[src/rtl/shift_pkg.sv]
// rtl/shift_pkg.sv - shift mode encoding shared by the shifter pipeline and its stages
package shift_pkg;

  typedef enum logic [1:0] {
    SHIFT_SLL = 2'b00,
    SHIFT_SRL = 2'b01,
    SHIFT_SRA = 2'b10,
    SHIFT_ROL = 2'b11
  } shift_op_t;

endpackage

[src/rtl/shift_stage.sv]
// rtl/shift_stage.sv - one conditional shift-by-STAGE_SHIFT step with carry update
module shift_stage
  import shift_pkg::*;
#(
  parameter int WIDTH       = 16,
  parameter int STAGE_SHIFT = 1
) (
  input  logic [WIDTH-1:0] data_i,
  input  logic [1:0]       op_i,
  input  logic             carry_i,
  input  logic             shift_en_i,
  output logic [WIDTH-1:0] data_o,
  output logic             carry_o
);

  shift_op_t op;
  assign op = shift_op_t'(op_i);

  // Rotates leave the carry alone; the top derives it from the final result.
  always_comb begin
    data_o  = data_i;
    carry_o = carry_i;
    if (shift_en_i) begin
      case (op)
        SHIFT_SLL: begin
          data_o  = data_i << STAGE_SHIFT;
          carry_o = data_i[WIDTH-STAGE_SHIFT];
        end
        SHIFT_SRL: begin
          data_o  = data_i >> STAGE_SHIFT;
          carry_o = data_i[STAGE_SHIFT-1];
        end
        SHIFT_SRA: begin
          data_o  = $signed(data_i) >>> STAGE_SHIFT;
          carry_o = data_i[STAGE_SHIFT-1];
        end
        SHIFT_ROL: begin
          data_o  = (data_i << STAGE_SHIFT) | (data_i >> (WIDTH-STAGE_SHIFT));
        end
        default: begin
          data_o  = data_i;
        end
      endcase
    end
  end

endmodule

[src/rtl/shift_pipe.sv]
// rtl/shift_pipe.sv - pipelined barrel shifter, one registered stage per shamt bit
module shift_pipe
  import shift_pkg::*;
#(
  parameter int WIDTH = 16,
  parameter int LOG2W = $clog2(WIDTH)
) (
  input  logic             clk,
  input  logic             reset,
  input  logic             in_valid,
  output logic             in_ready,
  input  logic [WIDTH-1:0] in_data,
  input  logic [LOG2W-1:0] in_shamt,
  input  logic [1:0]       in_op,
  output logic             out_valid,
  input  logic             out_ready,
  output logic [WIDTH-1:0] out_data,
  output logic             out_carry
);

  localparam int LAST = LOG2W - 1;

  typedef struct packed {
    logic [WIDTH-1:0] data;
    logic [LOG2W-1:0] shamt;
    logic [1:0]       op;
    logic             carry;
  } stage_t;

  stage_t           stage_in [LOG2W];
  stage_t           stage_d  [LOG2W];
  stage_t           stage_q  [LOG2W];
  logic [LOG2W-1:0] valid_d;
  logic [LOG2W-1:0] valid_q;
  logic             stall;

  // Global stall: a blocked output freezes every stage, bubbles included.
  assign stall    = valid_q[LAST] && !out_ready;
  assign in_ready = !stall;

  for (genvar k = 0; k < LOG2W; k++) begin : g_stage
    logic [WIDTH-1:0] data_nx;
    logic             carry_nx;

    if (k == 0) begin : g_head
      assign stage_in[k] = '{data: in_data, shamt: in_shamt, op: in_op, carry: 1'b0};
      assign valid_d[k]  = in_valid;
    end else begin : g_body
      assign stage_in[k] = stage_q[k-1];
      assign valid_d[k]  = valid_q[k-1];
    end

    shift_stage #(
      .WIDTH       (WIDTH),
      .STAGE_SHIFT (1 << k)
    ) u_stage (
      .data_i     (stage_in[k].data),
      .op_i       (stage_in[k].op),
      .carry_i    (stage_in[k].carry),
      .shift_en_i (stage_in[k].shamt[k]),
      .data_o     (data_nx),
      .carry_o    (carry_nx)
    );

    assign stage_d[k] = '{data: data_nx, shamt: stage_in[k].shamt,
                          op: stage_in[k].op, carry: carry_nx};
  end

  always_ff @(posedge clk or posedge reset) begin
    if (reset) begin
      for (int k = 0; k < LOG2W; k++) begin
        stage_q[k] <= '0;
      end
      valid_q <= '0;
    end else if (!stall) begin
      for (int k = 0; k < LOG2W; k++) begin
        stage_q[k] <= stage_d[k];
      end
      valid_q <= valid_d;
    end
  end

  assign out_valid = valid_q[LAST];
  assign out_data  = stage_q[LAST].data;
  // A rotate's carry is the bit that wrapped into the LSB, or 0 when nothing moved.
  assign out_carry = (shift_op_t'(stage_q[LAST].op) == SHIFT_ROL)
                   ? ((|stage_q[LAST].shamt) & stage_q[LAST].data[0])
                   : stage_q[LAST].carry;

endmodule

[config.mk]
export PLATFORM = ihp-sg13g2
export DESIGN_NAME = shift_pipe
export DESIGN_NICKNAME = d
export VERILOG_FILES = /design/src/rtl/shift_pkg.sv /design/src/rtl/shift_stage.sv /design/src/rtl/shift_pipe.sv
export SDC_FILE = /design/constraint.sdc
export NUM_CORES = 1
export LEC_CHECK = 0
export BUFFER_PORTS_ARGS = -buffer_cell sg13g2_buf_4
export CORE_ASPECT_RATIO = 0.7
export CORE_MARGIN = 22
export CORE_UTILIZATION = 55
export DETAILED_ROUTE_END_ITERATION = 16
export HOLD_SLACK_MARGIN = 0.08
export MAX_ROUTING_LAYER = Metal4
export PLACE_DENSITY_LB_ADDON = 0.3
export SLEW_MARGIN = 20
export SYNTH_ARGS = -nofsm -noshare
export SYNTH_HDL_FRONTEND = slang
export SYNTH_SLANG_ARGS = --single-unit
[constraint.sdc]
create_clock -name clk -period 4.6 [get_ports clk]
set_clock_uncertainty 0.15 [all_clocks]
set_input_delay 0.23 -clock clk [delete_from_list [all_inputs] [get_ports clk]]
set_output_delay 0.23 -clock clk [all_outputs]
set_load 0.005 [all_outputs]
==> results of run 1 <==
==> power breakdown <==
part	switching [mW]	total [mW]	internal [mW]
Clock	0.242	0.763	0.520
Sequential	0.203	1.81	1.61
Combinational	0.510	1.05	0.535
Total	0.955	3.62	2.67
==> state kept, by name (all words and copies together), names as in the netlist <==
signal    cells
valid_q       4
stage_q       7
out_data     16
stage_in     51
stage_d      18
==> cell usage in the layout (no fill, tap or decap), types with 10 or more instances in the layout <==
cell           Yosys  final
and2_1            10     10
mux2_1            50     50
nand2_1           77     77
a221oi_1          18     18
a21o_1            11     11
buf_4              2     44
a21oi_1           37     37
buf_1             51     73
a21oi_2           10     10
o21ai_1          100    100
mux2_2            14     14
nor2b_1           38     38
dlygate4sd3_1      0     21
a22oi_1           14     14
inv_1             17     17
dfrbpq_1          96     96
buf_16             1     16
==> routing by layer <==
layer   routed length (um)  up-vias  part of all wire  global-route usage
Metal2                8960     1985              0.52               0.187
Metal4                 351        0             0.020                   0
Metal1                   -     2251                 -                   -
Metal3                8050       79              0.46               0.127
Metal5                   0        -                 0                   -
==> final cells by class <==
| cell class | count | area (um^2) |
|---|---|---|
| fillers | 824 | 6090 |
| multi-input cells | 399 | 4320 |
| clock buffers | 17 | 749 |
| inverters | 17 | 92.5 |
| flip-flops and latches | 96 | 4700 |
| repair buffers | 138 | 1510 |
==> synth_stat cells, drive strengths merged <==
master,n
o21ai,100
dfrbpq,96
nand2,77
buf,69
mux2,64
a21oi,47
nor2b,38
a221oi,18
inv,17
a22oi,14
a21o,11
and2,10
nor2,6
nand2b,4
nand3b,2
nor3,2
xor2,2
nand4,1
nor4,1
or2,1
xnor2,1
==> final timing paths <==
kind,end,depth (start not counted),slack [ns],start
min in group clk,stage_in[68],5,0.12,in_data[15]
hold / removal,stage_d[26],2,0.10,reset
hold reg to reg,out_data[6],2,0.13,out_data[6]
setup / recovery,out_data[1],8,2.94,valid_q[3]
max in group asynchronous,stage_in[37],5,3.38,reset
setup reg to reg,out_data[1],8,2.94,valid_q[3]
==> repair_timing <==
action	4_1_cts	5_1_grt
hold endpoints to repair	23	0
hold buffers	21	0
setup buffers	0	0
==> through the flow <==
step	utilization	hold WS, ns	setup slack (ns)
final	0.651	0.101	2.94
after CTS	0.651	0.0905	2.95
after global placement	0.589	0.127	2.95
after detailed placement	0.589	0.125	2.89
after floorplan	-	0.110	2.36
after global routing	0.651	0.104	2.77
==> logic make-up (layout without fill, tap and decap cells) <==
group | count (synthesis) | in the layout | share of synthesized area
AOI/OAI and AO/OA | 190 | 190 | 0.198
buffers and inverters | 86 | 172 | 0.0804
muxes | 64 | 64 | 0.121
DFF | 96 | 96 | 0.479
and+or+nand+nor | 142 | 142 | 0.117
xor gates and xnor gates | 3 | 3 | 0.00444
==> metrics, run 1 <==
outcome finished with violations; failing checks max-fanout violations; vias in the first global route 4632; Num CTS Buffers 17; Yosys reg bits 96; RSZ-0062 raised after global routing false; Clock Pin Slew Worst Setup and Hold Paths 0.03 ns; pin count of the biggest net entering global routing 17; Net Count, Synth 607; initial antenna violation count 0; Initial Utilization 0.562; post-synthesis instance area 9810 um^2; PortBufs 44; Ports 45; GPL Wtd Cong 0.623; CP Launch Type register; CTS tree done; Post-DP Area 10300 um^2; Period Utilization, post-route 0.361; Worst Path Required 4.61 ns; Netlist cell types 27; H-tree levels 4; global-route wire length before repair 29.0 mm; post-route ant nets 0; Initial DRC Count 207; DP HPWL 13.2 mm; post-CTS resize count 0; total routed wirelength 17.4 mm; PwrDens 318 nW/um^2; Cells after Synth 581; routed via count 4315; worst path bufs/invs 5; share of cells above drive strength 1 0.127; Max stage delay on crit path 0.22 ns; Worst Tran Pin Value 0.520 ns; Slew Viols, Final 0; Sink Count 96; Top cell by count, worst path buf_1; setup TNS 0 ns; Worst EP arrival 1.68 ns; CTS root buffer buf_8; CP Max Fanout 8; kind of critical path register to register; row cnt 29; residual DRC count 0; Non-Filler Instances 667; hold crit path type primary input to asynchronous set/reset pin; clock latency on the worst-skew pair 0.30 ns; DP Cell Count 629; CP top delay family buffers and inverters; Final Hold Fails 0; Tmin final 1.66 ns; Final Net Count 695; Die Width 204 um; Clock Tree Buf Depth 2; Fmax 602 MHz; Tot Pwr 3.62 mW; Total GRT Usage 0.107; Die Y 156 um; Seq/Total Area, Yosys 0.479; critical path's slowest cell buf_1; Via density 6.47; Core ar. 17500 um^2; GRT overflow 0; die area 31700 um^2; area leader, netlist dfrbpq_1; Tap Count 0; DR WL/cell 26.0 um; fin area 11400 um^2; Synth area leaders dfrbpq_1 (48%), mux2_1 (9.2%), o21ai_1 (9.2%); Pre-Repair DR Iteration Count 4; Syn-to-layout area delta 15.9%; cell breakdown of the critical path nor2b_1 -> buf_1 -> buf_1 -> buf_1 -> buf_1 -> buf_1 -> nand2_1 -> o21ai_1; Crit. End Element register; leakage 471 nW; max-fanout violation count 1; Avg Cell Area, Syn 16.9 um^2; Peak VDD IR 0.00667 V; max_slew headroom 0.792; Synth top area share 0.479; Yosys Warn Count 1; Max-Cap Viols 0; Diodes inserted 0; Final setup viols 0
Note: power is estimated with default switching activity, not from simulation.
==> run 2, diff against run 1 <==
Settings changed: ABC_AREA from default to 1.
Clock period 4.6 ns to 1.7 ns, I/O delays scaled along.
==> run 2 against run 1 <==
Net effect:
- the run still ends with max-fanout violations unresolved
- first-iteration DRC count is 55% higher
- sequential share of layout area is 0.18 points higher
- synthesized cell count is 13% higher
- critical path type is now primary input to register
- critical endpoint is now stage_in[62]
- largest cell class unchanged
- largest power group unchanged
==> metrics, run 2 <==
reg2reg end stage_in[54] (was out_data[1]); CP top delay family buffers and inverters (unchanged); Endpoint, Worst Hold out_data[9]; Slew Viols, Final 0 (unchanged); complex-gate fraction of the synthesized area 0.163 (was 0.198); CTS tree done (unchanged); R2R Path Start valid_q[3] (unchanged); worst path bufs/invs 4 (was 5); Tmin final 1.55 ns; post-synthesis instance area 9330 um^2 (was 9810 um^2); DP Cell Count 720 (was 629); Peak VDD IR 0.0427 V (was 0.00667 V); most common cell after layout, fill and taps aside nand2_1 (was o21ai_1); PortBufs 44 (unchanged); Netlist cell types 25 (was 27); max_slew headroom 0.841 (was 0.792); post-layout util 0.688 (was 0.651); Synth area leaders dfrbpq_1 (50%), nand2_1 (10%), a21oi_1 (8.5%) (was dfrbpq_1 (48%), mux2_1 (9.2%), o21ai_1 (9.2%)); Period Utilization, post-route 0.911; PwrDens 843 nW/um^2 (was 318 nW/um^2); Non-Filler Instances 773 (was 667); commonest non-fill, non-tap cells in the layout nand2_1 (129), dfrbpq_1 (96), a21oi_1 (87) (was o21ai_1 (100), dfrbpq_1 (96), nand2_1 (77)); Die Width 200 um (was 204 um); Syn-to-layout area delta 21.4% (was 15.9%); Sw Share 0.273 (was 0.264); Post-synth top cells nand2_1 (129), dfrbpq_1 (96), a21oi_1 (87) (was o21ai_1 (100), dfrbpq_1 (96), nand2_1 (77)); vias in the first global route 4822 (was 4632); critical path's slowest cell dlygate4sd3_1 (was buf_1); GRT overflow 0 (unchanged); Core ar. 16500 um^2 (was 17500 um^2); Yosys reg bits 96 (unchanged); kind of critical path primary input to register (was register to register); row cnt 28 (was 29); setup TNS 0 ns (unchanged); NetSw 2.61 mW (was 955 uW); CTS root buffer buf_8 (unchanged); Worst EP arrival 1.58 ns (was 1.68 ns); Num CTS Buffers 17 (unchanged); mux cell area share after synthesis 0.0117 (was 0.121); Diodes inserted 0 (unchanged); Ports 45 (unchanged); DP HPWL 13.4 mm (was 13.2 mm); Worst Path Required 1.73 ns (was 4.61 ns); CP Max Fanout 8 (unchanged); Top cell by count, worst path dlygate4sd3_1 (was buf_1); Hold Crit Depth 2; Net Count, Synth 682 (was 607); Final Net Count 801 (was 695); RSZ-0062 raised after global routing false (unchanged); reg2reg setup slack 0.15 ns (was 2.94 ns); GPL Wtd Cong 0.622 (was 0.623); Avg Cell Area, Syn 14.2 um^2 (was 16.9 um^2); routed via count 4773 (was 4315); Seq/Total Area, Yosys 0.504 (was 0.479); xor/xnor share of the synthesized area 0.00467 (was 0.00444); Crit. End Element register (unchanged); Clock Pin Slew Worst Setup and Hold Paths 0.03 ns (about the same); fin area 11300 um^2 (was 11400 um^2); HP Start out_data[9]; Total GRT Usage 0.115 (was 0.107); post-route ant nets 0 (unchanged); Initial DRC Count 320 (was 207); Clock Tree Buf Depth 2 (unchanged); main combinational cell family by area after synthesis simple AND/OR/NAND/NOR gates (was compound AO/OA/AOI/OAI gates); Max stage delay on crit path 0.37 ns (was 0.22 ns); Post-DP Area 10000 um^2 (was 10300 um^2); Cells after Synth 656 (was 581); Initial Utilization 0.567 (was 0.562); Pre-Repair DR Iteration Count 5 (was 4); Via density 6.17 (was 6.47); max reg flops 51 (unchanged); Simple-Gate Fraction of Synth Area 0.212 (was 0.117); Max-Cap Viols 0 (unchanged); Fmax 646 MHz; clock latency on the worst-skew pair 0.30 ns (about the same); Tap Count 0 (unchanged); max-fanout violation count 1 (unchanged); reg2reg path depth 6 (was 8); Combinational Power Share 0.272 (was 0.289); Synth top area share 0.504 (was 0.479); hold crit path type register to register (was primary input to asynchronous set/reset pin); area leader, netlist dfrbpq_1 (unchanged); Worst Tran Pin Value 0.398 ns (was 0.520 ns); CP Launch Type primary input (was register); residual DRC count 0 (unchanged); H-tree levels 4 (unchanged); die area 30500 um^2 (was 31700 um^2); Yosys Warn Count 1 (unchanged); cell internal pwr 6.94 mW (was 2.67 mW); DR WL/cell 23.2 um (was 26.0 um); Fillers 765 (was 824); failing checks max-fanout violations (unchanged); initial antenna violation count 0 (unchanged); global-route wire length before repair 29.8 mm (was 29.0 mm); cell breakdown of the critical path dlygate4sd3_1 -> buf_4 -> xnor2_1 -> buf_1 -> nand2_1 -> nand3_1 -> dlygate4sd3_1 -> a21oi_1 (was nor2b_1 -> buf_1 -> buf_1 -> buf_1 -> buf_1 -> buf_1 -> nand2_1 -> o21ai_1); pin count of the biggest net entering global routing 17 (unchanged); total routed wirelength 18.0 mm (was 17.4 mm); leakage 409 nW (was 471 nW); clock power share 0.217 (was 0.211); Final setup viols 0 (unchanged); Synth Flop Type dfrbpq_1 (unchanged); most frequent cell after synthesis nand2_1 (was o21ai_1); share of cells above drive strength 1 0.105 (was 0.127); outcome finished with violations (unchanged); Final Hold Fails 0 (unchanged); Die Y 153 um (was 156 um); Sequential Power Share 0.512 (was 0.501); Tot Pwr 9.55 mW (was 3.62 mW); Sink Count 96 (unchanged)
[run 2: changes by cell type after synthesis, moves of 43 or more]
cell     before  now
a21oi_1      37   87
inv_1        17   76
mux2_1       50    6
nand2_1      77  129
nand3_1       0   52
nor2_1        6   50
o21ai_1     100   57
[run 2: layer usage]
metal	track usage	wire length (um)	part of all wire	vias up
Metal5	-	0	0	-
Metal4	0.00130	769	0.043	0
Metal3	0.137	8350	0.46	167
Metal2	0.200	8840	0.49	2170
Metal1	-	-	-	2436
[run 2: worst min-delay path, cell delays in order, from the launching register on]
cell      delay, ns
dfrbpq_1       0.18
nand2_1        0.04
o21ai_1        0.04
[run 2: area by class of cell]
cell class	instances	area, um^2	share of cell area
repair buffers	156	1780	0.157
flip-flops and latches	96	4700	0.415
clock buffers	17	749	0.0662
multi-input cells	425	3660	0.323
inverters	79	441	0.0389
[run 2: cells by family (layout without fill, tap and decap cells)]
kind of cell           count (synthesis)  count (layout)
flip-flops                            96              96
buffers and inverters                135             252
AO/OA/AOI/OAI                        163             163
AND/OR/NAND/NOR                      253             253
XOR/XNOR                               3               3
multiplexers                           6               6
[run 2: worst max path at each step]
stage / startpoint / end / slack [ns] / cells after the start
after global routing: valid_q[3] / stage_in[54] / 0.02 / 6
after CTS: valid_q[3] / stage_in[63] / 0.02 / 7
after floorplan: reset / out_data[0] / 0.42 / 1
after detailed placement: valid_q[3] / stage_d[28] / 0.25 / 7
after global placement: valid_q[3] / valid_q[0] / 0.37 / 4
final: in_op[0] / stage_in[62] / 0.15 / 8
[run 2: repair_timing]
item / CTS / global route
endpoints found under the setup margin: 0 / 4
hold buffers: 32 / 0
setup buffers: 0 / 4
hold endpoints to repair: 37 / 0
resized for setup: 0 / 1
[run 2: power by group through the flow]
stage,registers (mW),clock network [mW],logic [mW]
global placement,4.88,0,2.40
finish,4.89,2.07,2.60
CTS,4.89,2.10,2.58
global route,4.98,2.18,2.92
detailed placement,4.90,0,2.48
floorplan,4.70,0,1.83
[run 2: stage by stage]
step	worst slack (ns)	hold WS [ns]
after global routing	0.0171	0.157
after detailed placement	0.251	0.120
after CTS	0.0200	0.140
after global placement	0.366	0.114
after floorplan	0.418	0.0491
final	0.151	0.139
